<file path="src/rtl/input_buffer_fifo.sv">
// Per-port first-word-fall-through flit buffer with one credit pulse returned per drained flit.
// Define IB_ERR_CHECK_EN to add sticky overflow/underflow flags (ib_ovf_o, ib_unf_o).
module input_buffer_fifo #(
  parameter int DATA_WIDTH = 16,
  parameter int DEPTH      = 4,
  localparam int CNT_W     = $clog2(DEPTH + 1)
) (
  input  logic                  clk,
  input  logic                  reset,
  input  logic [DATA_WIDTH-1:0] ib_data_i,
  input  logic                  ib_write_i,
  input  logic                  ib_read_i,
  output logic [DATA_WIDTH-1:0] ib_data_o,
  output logic [7:0]            ib_addr_o,
  output logic                  ib_empty_o,
  output logic                  ib_full_o,
  output logic [CNT_W-1:0]      ib_count_o,
  output logic                  ib_credit_o
`ifdef IB_ERR_CHECK_EN
  ,
  output logic                  ib_ovf_o,
  output logic                  ib_unf_o
`endif
);

  localparam int PTR_W = $clog2(DEPTH);

  logic [DATA_WIDTH-1:0] mem [DEPTH];
  logic [PTR_W-1:0]      wr_ptr;
  logic [PTR_W-1:0]      rd_ptr;
  logic [CNT_W-1:0]      count;
  logic                  empty;
  logic                  full;
  logic                  rd_acc;
  logic                  wr_acc;

  assign empty  = (count == '0);
  assign full   = (count == CNT_W'(DEPTH));
  assign rd_acc = ib_read_i & ~empty;
  // A full buffer still takes a write when the head leaves in the same cycle.
  assign wr_acc = ib_write_i & (~full | rd_acc);

  // NOTE: storage has no reset; pointers and count alone define which entries are valid.
  always_ff @(posedge clk) begin
    if (wr_acc) mem[wr_ptr] <= ib_data_i;
  end

  // NOTE: sequential state uses non-blocking assignments so all registers update together.
  always_ff @(posedge clk or negedge reset) begin
    if (!reset) begin
      wr_ptr      <= '0;
      rd_ptr      <= '0;
      count       <= '0;
      ib_credit_o <= 1'b0;
    end else begin
      if (wr_acc) wr_ptr <= wr_ptr + 1'b1;
      if (rd_acc) rd_ptr <= rd_ptr + 1'b1;
      unique case ({wr_acc, rd_acc})
        2'b10:   count <= count + 1'b1;
        2'b01:   count <= count - 1'b1;
        default: count <= count;
      endcase
      ib_credit_o <= rd_acc;
    end
  end

  assign ib_data_o  = empty ? '0 : mem[rd_ptr];
  assign ib_addr_o  = ib_data_o[7:0];
  assign ib_empty_o = empty;
  assign ib_full_o  = full;
  assign ib_count_o = count;

`ifdef IB_ERR_CHECK_EN
  logic ovf_evt;
  logic unf_evt;

  assign ovf_evt = ib_write_i & ~wr_acc;
  assign unf_evt = ib_read_i & empty;

  always_ff @(posedge clk or negedge reset) begin
    if (!reset) begin
      ib_ovf_o <= 1'b0;
      ib_unf_o <= 1'b0;
    end else begin
      if (ovf_evt) ib_ovf_o <= 1'b1;
      if (unf_evt) ib_unf_o <= 1'b1;
    end
  end

`ifndef SYNTHESIS
  always @(posedge clk) begin
    if (reset && ovf_evt) $error("input_buffer_fifo: write dropped, buffer full");
    if (reset && unf_evt) $error("input_buffer_fifo: read of empty buffer ignored");
  end
`endif
`endif

endmodule

</file>
<file path="config.mk">
export PLATFORM = asap7
export DESIGN_NAME = input_buffer_fifo
export DESIGN_NICKNAME = d
export VERILOG_FILES = /design/src/rtl/input_buffer_fifo.sv
export SDC_FILE = /design/constraint.sdc
export NUM_CORES = 1
export LEC_CHECK = 0
export ABC_AREA = 1
export BUFFER_PORTS_ARGS = -buffer_cell BUFx2_ASAP7_75t_R
export CORE_MARGIN = 2
export CORE_UTILIZATION = 47
export CORNER = BC
export DETAILED_ROUTE_END_ITERATION = 8
export PLACE_DENSITY = 0.72
export SLEW_MARGIN = 25
export SYNTH_ARGS = -nofsm -noshare
export SYNTH_HDL_FRONTEND = slang
export SYNTH_SLANG_ARGS = --single-unit
</file>
<file path="constraint.sdc">
# times in ps, capacitances in fF
create_clock -name clk -period 200 [get_ports clk]
set_input_delay 30 -clock clk [delete_from_list [all_inputs] [get_ports clk]]
set_output_delay 30 -clock clk [all_outputs]
set_load 2 [all_outputs]
</file>
==> results_dict.tcl, run 1 <==
set metrics [dict create \
    first_pass_iters 3 \
    cts_buffers 9 \
    fin_skew_ps 4.04 \
    crit_family "flip-flops" \
    violations "setup timing" \
    tightest_slew_ps 63.0 \
    fin_cells 521 \
    fillers 500 \
    synthArstFlopShare 0.111 \
    viasPerCell 6.34 \
    crit_top_cell "AO21x1" \
    path_class "reg -> out" \
    ant_nets 0 \
    holdCritPathClass "in -> reg" \
    gp_congestion 0.534 \
    start_kind "register" \
    yosysSeqAreaShare 0.450 \
    tritoncts "done" \
    synth_seq_cells 72 \
    yosysUniqueCellTypes 20 \
    drive_gt1_frac 0.454 \
    finish.instance_area_um2 60.2 \
    ys.warnings.count 1 \
    dieArea_um2 200 \
    status "finished, violations left" \
    finalNetCount 464 \
    drt_iter0_markers 75 \
    dp_hpwl_um 627 \
    synth_commonest_cells "NAND2x1, OA21x2, AO21x1, DFFHQNx1, BUFx2" \
    multiInputGateArea_um2 23.8 \
    max_freq_ghz 4.45 \
    track_usage 0.0572 \
    synthTopCellsByArea "DFFHQNx1, OA21x2, NAND2x1" \
    synthesis.area_um2 48.3 \
    cpPeakStageDelay_ps 52 \
    fp.dieH_um 14.1 \
    insertion_delay_ps 46 \
    critPathCaptureType "output port" \
    synth.most_common_cell "NAND2x1" \
    fin_crit_sh 1.12 \
    power.leakage_nw 36.7 \
    grt_pass1_vias 3069 \
    report.final.slew_viol_count 0 \
    wl_m3_um 449 \
    finalCriticalPeriod_ps 225 \
    place_area_um2 54.4 \
    critical_path_buf_inv_count 2 \
    io_buffer_count 49 \
    grt_max_degree 33 \
    clockBufferDepth 2 \
    power_density_nw_per_um2 61900 \
    setup_slack_ps -24.5 \
    synth_top_area_frac 0.387 \
    worstPathArrival_ps 195 \
    final_hold_viol_count 0 \
    rows 36 \
    die_w_um 14.1 \
    area_growth_pct 24.8 \
    synth_ff_type "DFFHQNx1" \
    ir_drop_mv 18.1 \
    clock_sink_count 72 \
    dpl.cell_count 475 \
    postSynthAreaPerCell_um2 0.137 \
    path_max_fanout 32 \
    drv_cap 0 \
    gr-total-overflow 0 \
    synthCells 353 \
    n_antenna_cell 0 \
    drt-total-wl_um 936 \
    grt_pass1_wl_um 1500 \
    clock-root-buffer "BUFx2" \
    path_cells "BUFx10, AO21x1, AO21x1, AOI21x1, BUFx2" \
    grt_setup_unrepaired "yes" \
    setup_viol 25 \
    cp.required_ps 170 \
    max_slew_margin 0.803 \
    start_util 0.494 \
    coreArea_um2 97.6 \
    clk_pin_slew_worst_paths_ps 28 \
    wl_m2_um 390 \
    htree_levels 3 \
    wl_m4_um 66 \
    num_vias 3304 \
    yosys.area.top_type "DFFHQNx1" \
    post_drt_wl_per_cell_um 1.80 \
    worst_hold_slack_ps 5.94 \
    ff_latch_area_um2 21.7 \
    route.detailed.drc 0 \
    cp_slowest_cell "DFFASRHQNx1" \
    io_pins 50 \
]
## worst register-to-register path: stages (launching register included)
cell and delay, ps:
DFFASRHQNx1 53, NAND2x2 18, BUFx6f 16, NOR2x2 8
AOI21x1 10, BUFx6f 19, NAND3x2 16, BUFx6f 22
NAND2x1 12, OA21x2 16
## metal layers
layer,GRT usage,up-vias,share of wire
M1,-,1347,-
M2,0.131,1811,0.42
M3,0.110,114,0.48
M4,0.0216,32,0.071
M5,0.0158,0,0.031
M6,0,0,0
M7,0,-,0
## cells in the final DEF, fill, tap and decap left out
| cell | count |
|---|---|
| AO21x1 | 64 |
| INVx1 | 9 |
| BUFx2 | 65 |
| NOR2x2 | 2 |
| TIEHIx1 | 8 |
| DFFHQNx1 | 64 |
| NAND2x1 | 65 |
| OA21x2 | 65 |
| BUFx12f | 2 |
| AND3x1 | 1 |
| BUFx12 | 2 |
| NAND3x2 | 2 |
| NAND2x2 | 6 |
| AOI21x1 | 18 |
| BUFx10 | 1 |
| XOR2x2 | 7 |
| BUFx24 | 2 |
| INVx2 | 2 |
| OAI21x1 | 2 |
| BUFx6f | 12 |
| BUFx4f | 4 |
| INVx3 | 1 |
| OR4x1 | 2 |
| BUFx3 | 31 |
| NOR2x1 | 4 |
| DFFASRHQNx1 | 8 |
## report_power, final
group | total (W) | switching [W] | internal [W] | leakage, nW
Sequential | 0.00120 | 0.000192 | 0.00101 | 10.0
Combinational | 0.00204 | 0.000912 | 0.00112 | 24.7
Clock | 0.000487 | 0.000201 | 0.000287 | 1.98
Total | 0.00373 | 0.00131 | 0.00242 | 36.7
## area by class of cell
type / count / area share
sequential: 72 / 0.360
inverter: 11 / 0.00847
clock buffer: 15 / 0.0370
tap: 72 / 0.0349
multi-input combinational: 238 / 0.395
clock inverter: 1 / 0.00121
tie: 8 / 0.00581
timing repair buffer: 104 / 0.158
## worst paths after layout
check / from / end / slack [ps] / depth (start not counted)
setup / recovery: rd_ptr[1] / ib_data_o[6] / -25 / 5
max in group asynchronous: reset / rd_ptr[0] / 173 / 4
hold / removal: ib_read_i / ib_credit_o / 6 / 4
hold reg to reg: mem[2][6] / mem[2][6] / 45 / 2
setup reg to reg: ib_count_o[0] / mem[0][13] / 0.6 / 9
min in group asynchronous: reset / ib_credit_o / 11 / 4
## metrics by stage
step	TNS [ps]	power, W	worst slack [ps]	util
after floorplan	-549	0.00276	-16.3	-
after global placement	0	0.00310	16.2	0.557
after detailed placement	0	0.00311	12.5	0.557
after CTS	-533	0.00365	-23.4	0.602
after global routing	-813	0.00386	-33.6	0.617
final	-519	0.00373	-24.5	0.617
## registers in the layout, indices dropped and copies added, names as in the netlist
name	cells
ib_count_o	3
ib_credit_o	1
mem	64
rd_ptr	2
wr_ptr	2
## cell families (layout without fill, tap and decap cells)
| family | Yosys count | in the layout | synth area share |
|---|---|---|---|
| AO/OA/AOI/OAI | 149 | 149 | 0.302 |
| AND/OR/NAND/NOR | 82 | 82 | 0.163 |
| flip-flops | 72 | 72 | 0.450 |
| buffers and inverters | 42 | 131 | 0.0619 |
| XOR/XNOR | 7 | 7 | 0.0233 |
| other | 1 | 8 | 0.000906 |
## timing repair
| action | in CTS | in global routing |
|---|---|---|
| gates resized for setup | 14 | 27 |
| gates cloned | 0 | 3 |
| pin swaps | 4 | 9 |
| hold buffers | 20 | 1 |
| setup buffers | 3 | 4 |
| hold endpoints to repair | 67 | 1 |
| setup endpoints to repair | 25 | 80 |
No activity file was read; power rests on OpenSTA's default activity.
==> run 2: changes to the inputs <==
--- a/config.mk
+++ b/config.mk
@@ -7,12 +7,14 @@
 export LEC_CHECK = 0
 export ABC_AREA = 1
 export BUFFER_PORTS_ARGS = -buffer_cell BUFx2_ASAP7_75t_R
+export CORE_ASPECT_RATIO = 1.1
 export CORE_MARGIN = 2
 export CORE_UTILIZATION = 47
 export CORNER = BC
 export DETAILED_ROUTE_END_ITERATION = 8
 export PLACE_DENSITY = 0.72
-export SLEW_MARGIN = 25
+export SETUP_SLACK_MARGIN = 30.0
+export SLEW_MARGIN = 20
 export SYNTH_ARGS = -nofsm -noshare
 export SYNTH_HDL_FRONTEND = slang
 export SYNTH_SLANG_ARGS = --single-unit
==> run 2 against run 1 <==
Effect of this change: the run still ends with setup timing unresolved; sequential share of layout area fell by 2.7 points; critical path depth unchanged; power is 6.8% higher; utilization increased by 4.8 points; cell area up 8.3%; non-clock buffer count increased by 19; first-iteration DRC count down 31%; worst hold slack got worse by 3.3 ps; clock skew down 0.19 ps; via count up 8.5%; clock power is 26% lower; critical endpoint is now ib_data_o[7]; largest cell class unchanged; largest power group unchanged.
==> results_dict.tcl, run 2 (synthesized netlist as in run 1, its figures left out) <==
set metrics [dict create \
    coreArea_um2 98.1 \
    fin_crit_sh 1.14 \
    htree_levels 3 \
    cp.required_ps 170 \
    status "finished, violations left" \
    holdCritPathClass "in -> reg" \
    tritoncts "done" \
    critPathCapture "ib_data_o[7]" \
    final_hold_viol_count 0 \
    dp_hpwl_um 639 \
    tightest_slew_ps 64.1 \
    fin_skew_ps 3.86 \
    fillers 494 \
    finalNetCount 483 \
    drt-total-wl_um 1090 \
    r2r-start "ib_count_o[0]" \
    place_area_um2 54.3 \
    clk_pin_slew_worst_paths_ps 25 \
    drv_cap 0 \
    max_freq_ghz 4.38 \
    clock-root-buffer "BUFx2" \
    ir_drop_mv 17.2 \
    clock_sink_count 72 \
    insertion_delay_ps 47 \
    drt_iter0_markers 52 \
    ant_nets 0 \
    clockBufferDepth 2 \
    track_usage 0.0663 \
    max_slew_margin 0.800 \
    timing.rr.end "mem[0][5]" \
    viasPerCell 6.59 \
    cp_slowest_cell "DFFASRHQNx1" \
    finalCriticalPeriod_ps 228 \
    post_drt_wl_per_cell_um 2.00 \
    crit_family "flip-flops" \
    die_w_um 13.7 \
    r2r_slack_ps 0.7 \
    final_common_cell "OA21x2" \
    cts_buffers 9 \
    num_vias 3586 \
    path_max_fanout 32 \
    crit_start "rd_ptr[1]" \
    largest_register_ffs 64 \
    start_util 0.492 \
    report.final.slew_viol_count 0 \
    route.detailed.drc 0 \
    dieArea_um2 200 \
    final_cell_mix "OA21x2, AO21x1, DFFHQNx1" \
    grt_pass1_wl_um 1680 \
    setup_viol 25 \
    violations "setup timing" \
    top_register "mem" \
    io_pins 50 \
    gp_congestion 0.546 \
    fp.dieH_um 14.6 \
    crit_top_cell "AO21x1" \
    cpPeakStageDelay_ps 53 \
    path_class "reg -> out" \
    finish.instance_area_um2 65.2 \
    critical_path_buf_inv_count 2 \
    first_pass_iters 4 \
    worstPathArrival_ps 198 \
    setup_slack_ps -28.4 \
    grt_max_degree 33 \
    power_density_nw_per_um2 61100 \
    grt_setup_unrepaired "yes" \
    drive_gt1_frac 0.590 \
    rows 38 \
    grt_pass1_vias 3344 \
    worst_hold_slack_ps 2.60 \
    n_antenna_cell 0 \
    start_kind "register" \
    cp.depth 5 \
    critPathCaptureType "output port" \
    io_buffer_count 49 \
    area_growth_pct 35.1 \
    power.leakage_nw 42.6 \
    path_cells "BUFx10, AO21x1, AO21x1, AOI21x1, BUFx3" \
    gr-total-overflow 0 \
    worstRegToRegCells 9 \
]
[run 2: per-stage QoR]
stage | cells | setup TNS [ps] | total power [W] | worst slack, ps | util
2_1_floorplan | 360 | -543 | 0.00282 | -16.2 | -
3_3_place_gp | 476 | 0 | 0.00310 | 18.6 | 0.554
3_5_place_dp | 476 | 0 | 0.00311 | 15.7 | 0.554
4_1_cts | 535 | -564 | 0.00378 | -25.4 | 0.632
5_1_grt | 544 | -818 | 0.00411 | -36.7 | 0.665
6_report | 544 | -594 | 0.00398 | -28.4 | 0.665
[run 2: timing repair]
| item | CTS | global route |
|---|---|---|
| setup endpoints to repair | 95 | 99 |
| cloned | 12 | 1 |
| pin swaps | 17 | 17 |
| setup buffers | 11 | 8 |
| hold buffers | 20 | 0 |
| hold endpoints to repair | 73 | 0 |
| resized for setup | 86 | 53 |
[run 2: worst min-delay path by stage]
| stage | startpoint | end | slack [ps] | cells after the start |
|---|---|---|---|---|
| floorplan | reset | ib_count_o[0] | 13 | 0 |
| global placement | reset | ib_credit_o | 35 | 1 |
| detailed placement | reset | ib_count_o[2] | 35 | 1 |
| CTS | ib_write_i | ib_count_o[1] | 2 | 3 |
| global route | ib_write_i | ib_count_o[1] | 0.3 | 3 |
| finish | ib_write_i | ib_count_o[1] | 3 | 3 |
[run 2: layout make-up]
cell class                 count  area (um2)  area share
timing repair buffer         123        12.1       0.186
clock inverter                 1      0.0729     0.00112
inverter                      11       0.627     0.00962
multi-input combinational    238        26.6       0.408
tap                           76        2.22      0.0340
clock buffer                  15        1.50      0.0230
tie                            8       0.350     0.00537
sequential                    72        21.7       0.333
[run 2: routing by layer]
layer	routed length, um	GRT usage	vias up
M5	43	0.0235	0
M4	83	0.0169	44
M6	0	0	0
M2	404	0.145	1973
M7	0	0	-
M1	-	-	1385
M3	557	0.136	184
[run 2: worst register-to-register path: stages, from the launching register on]
cell and delay [ps]:
DFFASRHQNx1 52, NAND2x2 15, BUFx3 16, NOR2x2 9, AOI21x1 10, BUFx6f 19
NAND3x2 17, BUFx6f 25, NAND2x2 13, OA21x2 16
[run 2: power by group]
| group | total, W | switching [W] | internal [W] |
|---|---|---|---|
| combinational | 0.00235 | 0.00101 | 0.00134 |
| sequential | 0.00127 | 0.000263 | 0.00101 |
| clock | 0.000358 | 0.000191 | 0.000166 |
| total | 0.00398 | 0.00147 | 0.00251 |
==> run 3: changes to the inputs <==
--- a/config.mk
+++ b/config.mk
@@ -9,10 +9,10 @@
 export BUFFER_PORTS_ARGS = -buffer_cell BUFx2_ASAP7_75t_R
 export CORE_ASPECT_RATIO = 1.1
 export CORE_MARGIN = 2
-export CORE_UTILIZATION = 47
+export CORE_UTILIZATION = 40
 export CORNER = BC
 export DETAILED_ROUTE_END_ITERATION = 8
-export PLACE_DENSITY = 0.72
+export PLACE_DENSITY = 0.64
 export SETUP_SLACK_MARGIN = 30.0
 export SLEW_MARGIN = 20
 export SYNTH_ARGS = -nofsm -noshare
==> run 3 against run 2 <==
Effect of this change: sequential cell count unchanged; combinational power rose by 2%; worst hold slack better by 0.26 ps; the run still ends with setup timing unresolved; critical path type unchanged; largest power group unchanged; cell count up 2.6%; first-iteration DRC count is 42% lower; critical path depth up 1; global-route usage fell by 0.66 points.
==> results_dict.tcl, run 3 (synthesized netlist as in run 1, its figures left out) <==
set metrics [dict create \
    status "finished, violations left" \
    violations "setup timing" \
    path_max_fanout 10 \
    cp.required_ps 170 \
    gr-total-overflow 0 \
    n_antenna_cell 0 \
    holdCritPathClass "in -> async" \
    wl_m3_um 548 \
    tritoncts "done" \
    finish.utilization 0.568 \
    report.final.slew_viol_count 0 \
    post_drt_wl_per_cell_um 1.99 \
    final_hold_viol_count 0 \
    rows 42 \
    die_w_um 14.5 \
    worstPathArrival_ps 194 \
    critPathCaptureType "output port" \
    htree_levels 3 \
    grt_max_degree 17 \
    finalCriticalPeriod_ps 224 \
    final_cell_mix "OA21x2, AO21x1, DFFHQNx1" \
    path_cells "NAND2x2, BUFx6f, NOR2x2, BUFx6f, AOI21x1, BUFx3" \
    fillers 626 \
    drv_cap 0 \
    finalNetCount 489 \
    fp.dieH_um 15.5 \
    clock_sink_count 72 \
    fin_cells 558 \
    max_freq_ghz 4.47 \
    cts_buffers 9 \
    dieArea_um2 225 \
    tightest_slew_ps 64.7 \
    clockBufferDepth 2 \
    wl_m4_um 85 \
    ant_nets 0 \
    wl_m2_um 444 \
    grt_pass1_vias 3362 \
    drt_iter0_markers 30 \
    grt_pass1_wl_um 1740 \
    final_common_cell "OA21x2" \
    route.detailed.drc 0 \
    top_register "mem" \
    cp_slowest_cell "DFFASRHQNx1" \
    clk_pin_slew_worst_paths_ps 18 \
    dpl.cell_count 485 \
    coreArea_um2 118 \
    fin_crit_sh 1.12 \
    top_layer "M5" \
    setup_slack_ps -23.7 \
    clock-root-buffer "BUFx4" \
    power_density_nw_per_um2 62900 \
    crit_top_cell "BUFx6f" \
    track_usage 0.0598 \
    io_pins 50 \
    first_pass_iters 3 \
    dp_hpwl_um 661 \
    largest_register_ffs 64 \
    num_vias 3554 \
    gp_congestion 0.520 \
    grt_setup_unrepaired "yes" \
    max_slew_margin 0.798 \
    area_growth_pct 38.4 \
    start_kind "register" \
    io_buffer_count 49 \
    setup_tns_ps -797 \
    drive_gt1_frac 0.595 \
    power.leakage_nw 43.7 \
    insertion_delay_ps 47 \
    start_util 0.410 \
    ir_drop_mv 26.7 \
    place_ws_ps 10.7 \
    viasPerCell 6.37 \
    path_class "reg -> out" \
    setup_viol 84 \
    fin_skew_ps 2.14 \
    cpPeakStageDelay_ps 52 \
    drt-total-wl_um 1110 \
]
run 3: cell count changes in the layout (fill, tap and decap cells not counted), sizes merged:
cell,previous run,this run
INV,12,13
BUF,138,143
run 3: metal layers:
metal,global-route usage,up-vias
M4,0.0176,33
M5,0.0217,0
M6,0,0
M2,0.135,1958
M7,0,-
M1,-,1397
M3,0.116,166
run 3: metrics by stage:
step,hold slack (ps),total power [W],instance area (um2)
after floorplan,13.1,0.00282,49.5
after global placement,35.1,0.00311,54.7
after detailed placement,35.1,0.00312,54.7
after CTS,0.0388,0.00401,63.3
after global routing,0.786,0.00434,66.8
final,2.86,0.00420,66.8
run 3: power breakdown:
part / internal (W) / total [W] / switching (W)
combinational: 0.00137 / 0.00239 / 0.00103
sequential: 0.00101 / 0.00127 / 0.000259
clock: 0.000333 / 0.000535 / 0.000202
total: 0.00271 / 0.00420 / 0.00149
run 3: worst paths after layout:
| path | startpoint | to | slack, ps | cells after the start |
|---|---|---|---|---|
| max | ib_count_o[0] | ib_addr_o[4] | -24 | 6 |
| min | reset | rd_ptr[0] | 3 | 3 |
| max reg2reg | ib_count_o[0] | mem[1][5] | -9 | 10 |
| min reg2reg | mem[2][8] | mem[2][8] | 45 | 2 |
| max in group asynchronous | reset | ib_count_o[1] | 185 | 3 |
| min in group clk | ib_write_i | ib_count_o[1] | 5 | 3 |
run 3: layout make-up:
class / instances / area, um2 / share of cell area
multi-input combinational: 238 / 26.6 / 0.399
sequential: 72 / 21.7 / 0.325
clock inverter: 1 / 0.0729 / 0.00109
timing repair buffer: 128 / 12.4 / 0.186
timing repair inverter: 1 / 0.0729 / 0.00109
tap: 84 / 2.45 / 0.0367
inverter: 11 / 0.598 / 0.00895
clock buffer: 15 / 2.49 / 0.0373
tie: 8 / 0.350 / 0.00524
run 3: repair_timing:
action                                  in CTS  in global routing
endpoints found under the setup margin      95                 98
gates resized for setup                     75                 48
hold buffers                                16                  3
cloned                                      12                  1
endpoints found under the hold margin       50                 12
setup buffers                               17                  8
pin swaps                                   11                 18
run 3: worst max-delay path, delay by kind of cell (launching register included):
| family | cells | cell delay, ps |
|---|---|---|
| buffers and inverters | 3 | 48 |
| AOI/OAI and AO/OA | 1 | 16 |
| DFF | 1 | 52 |
| and+or+nand+nor | 2 | 23 |
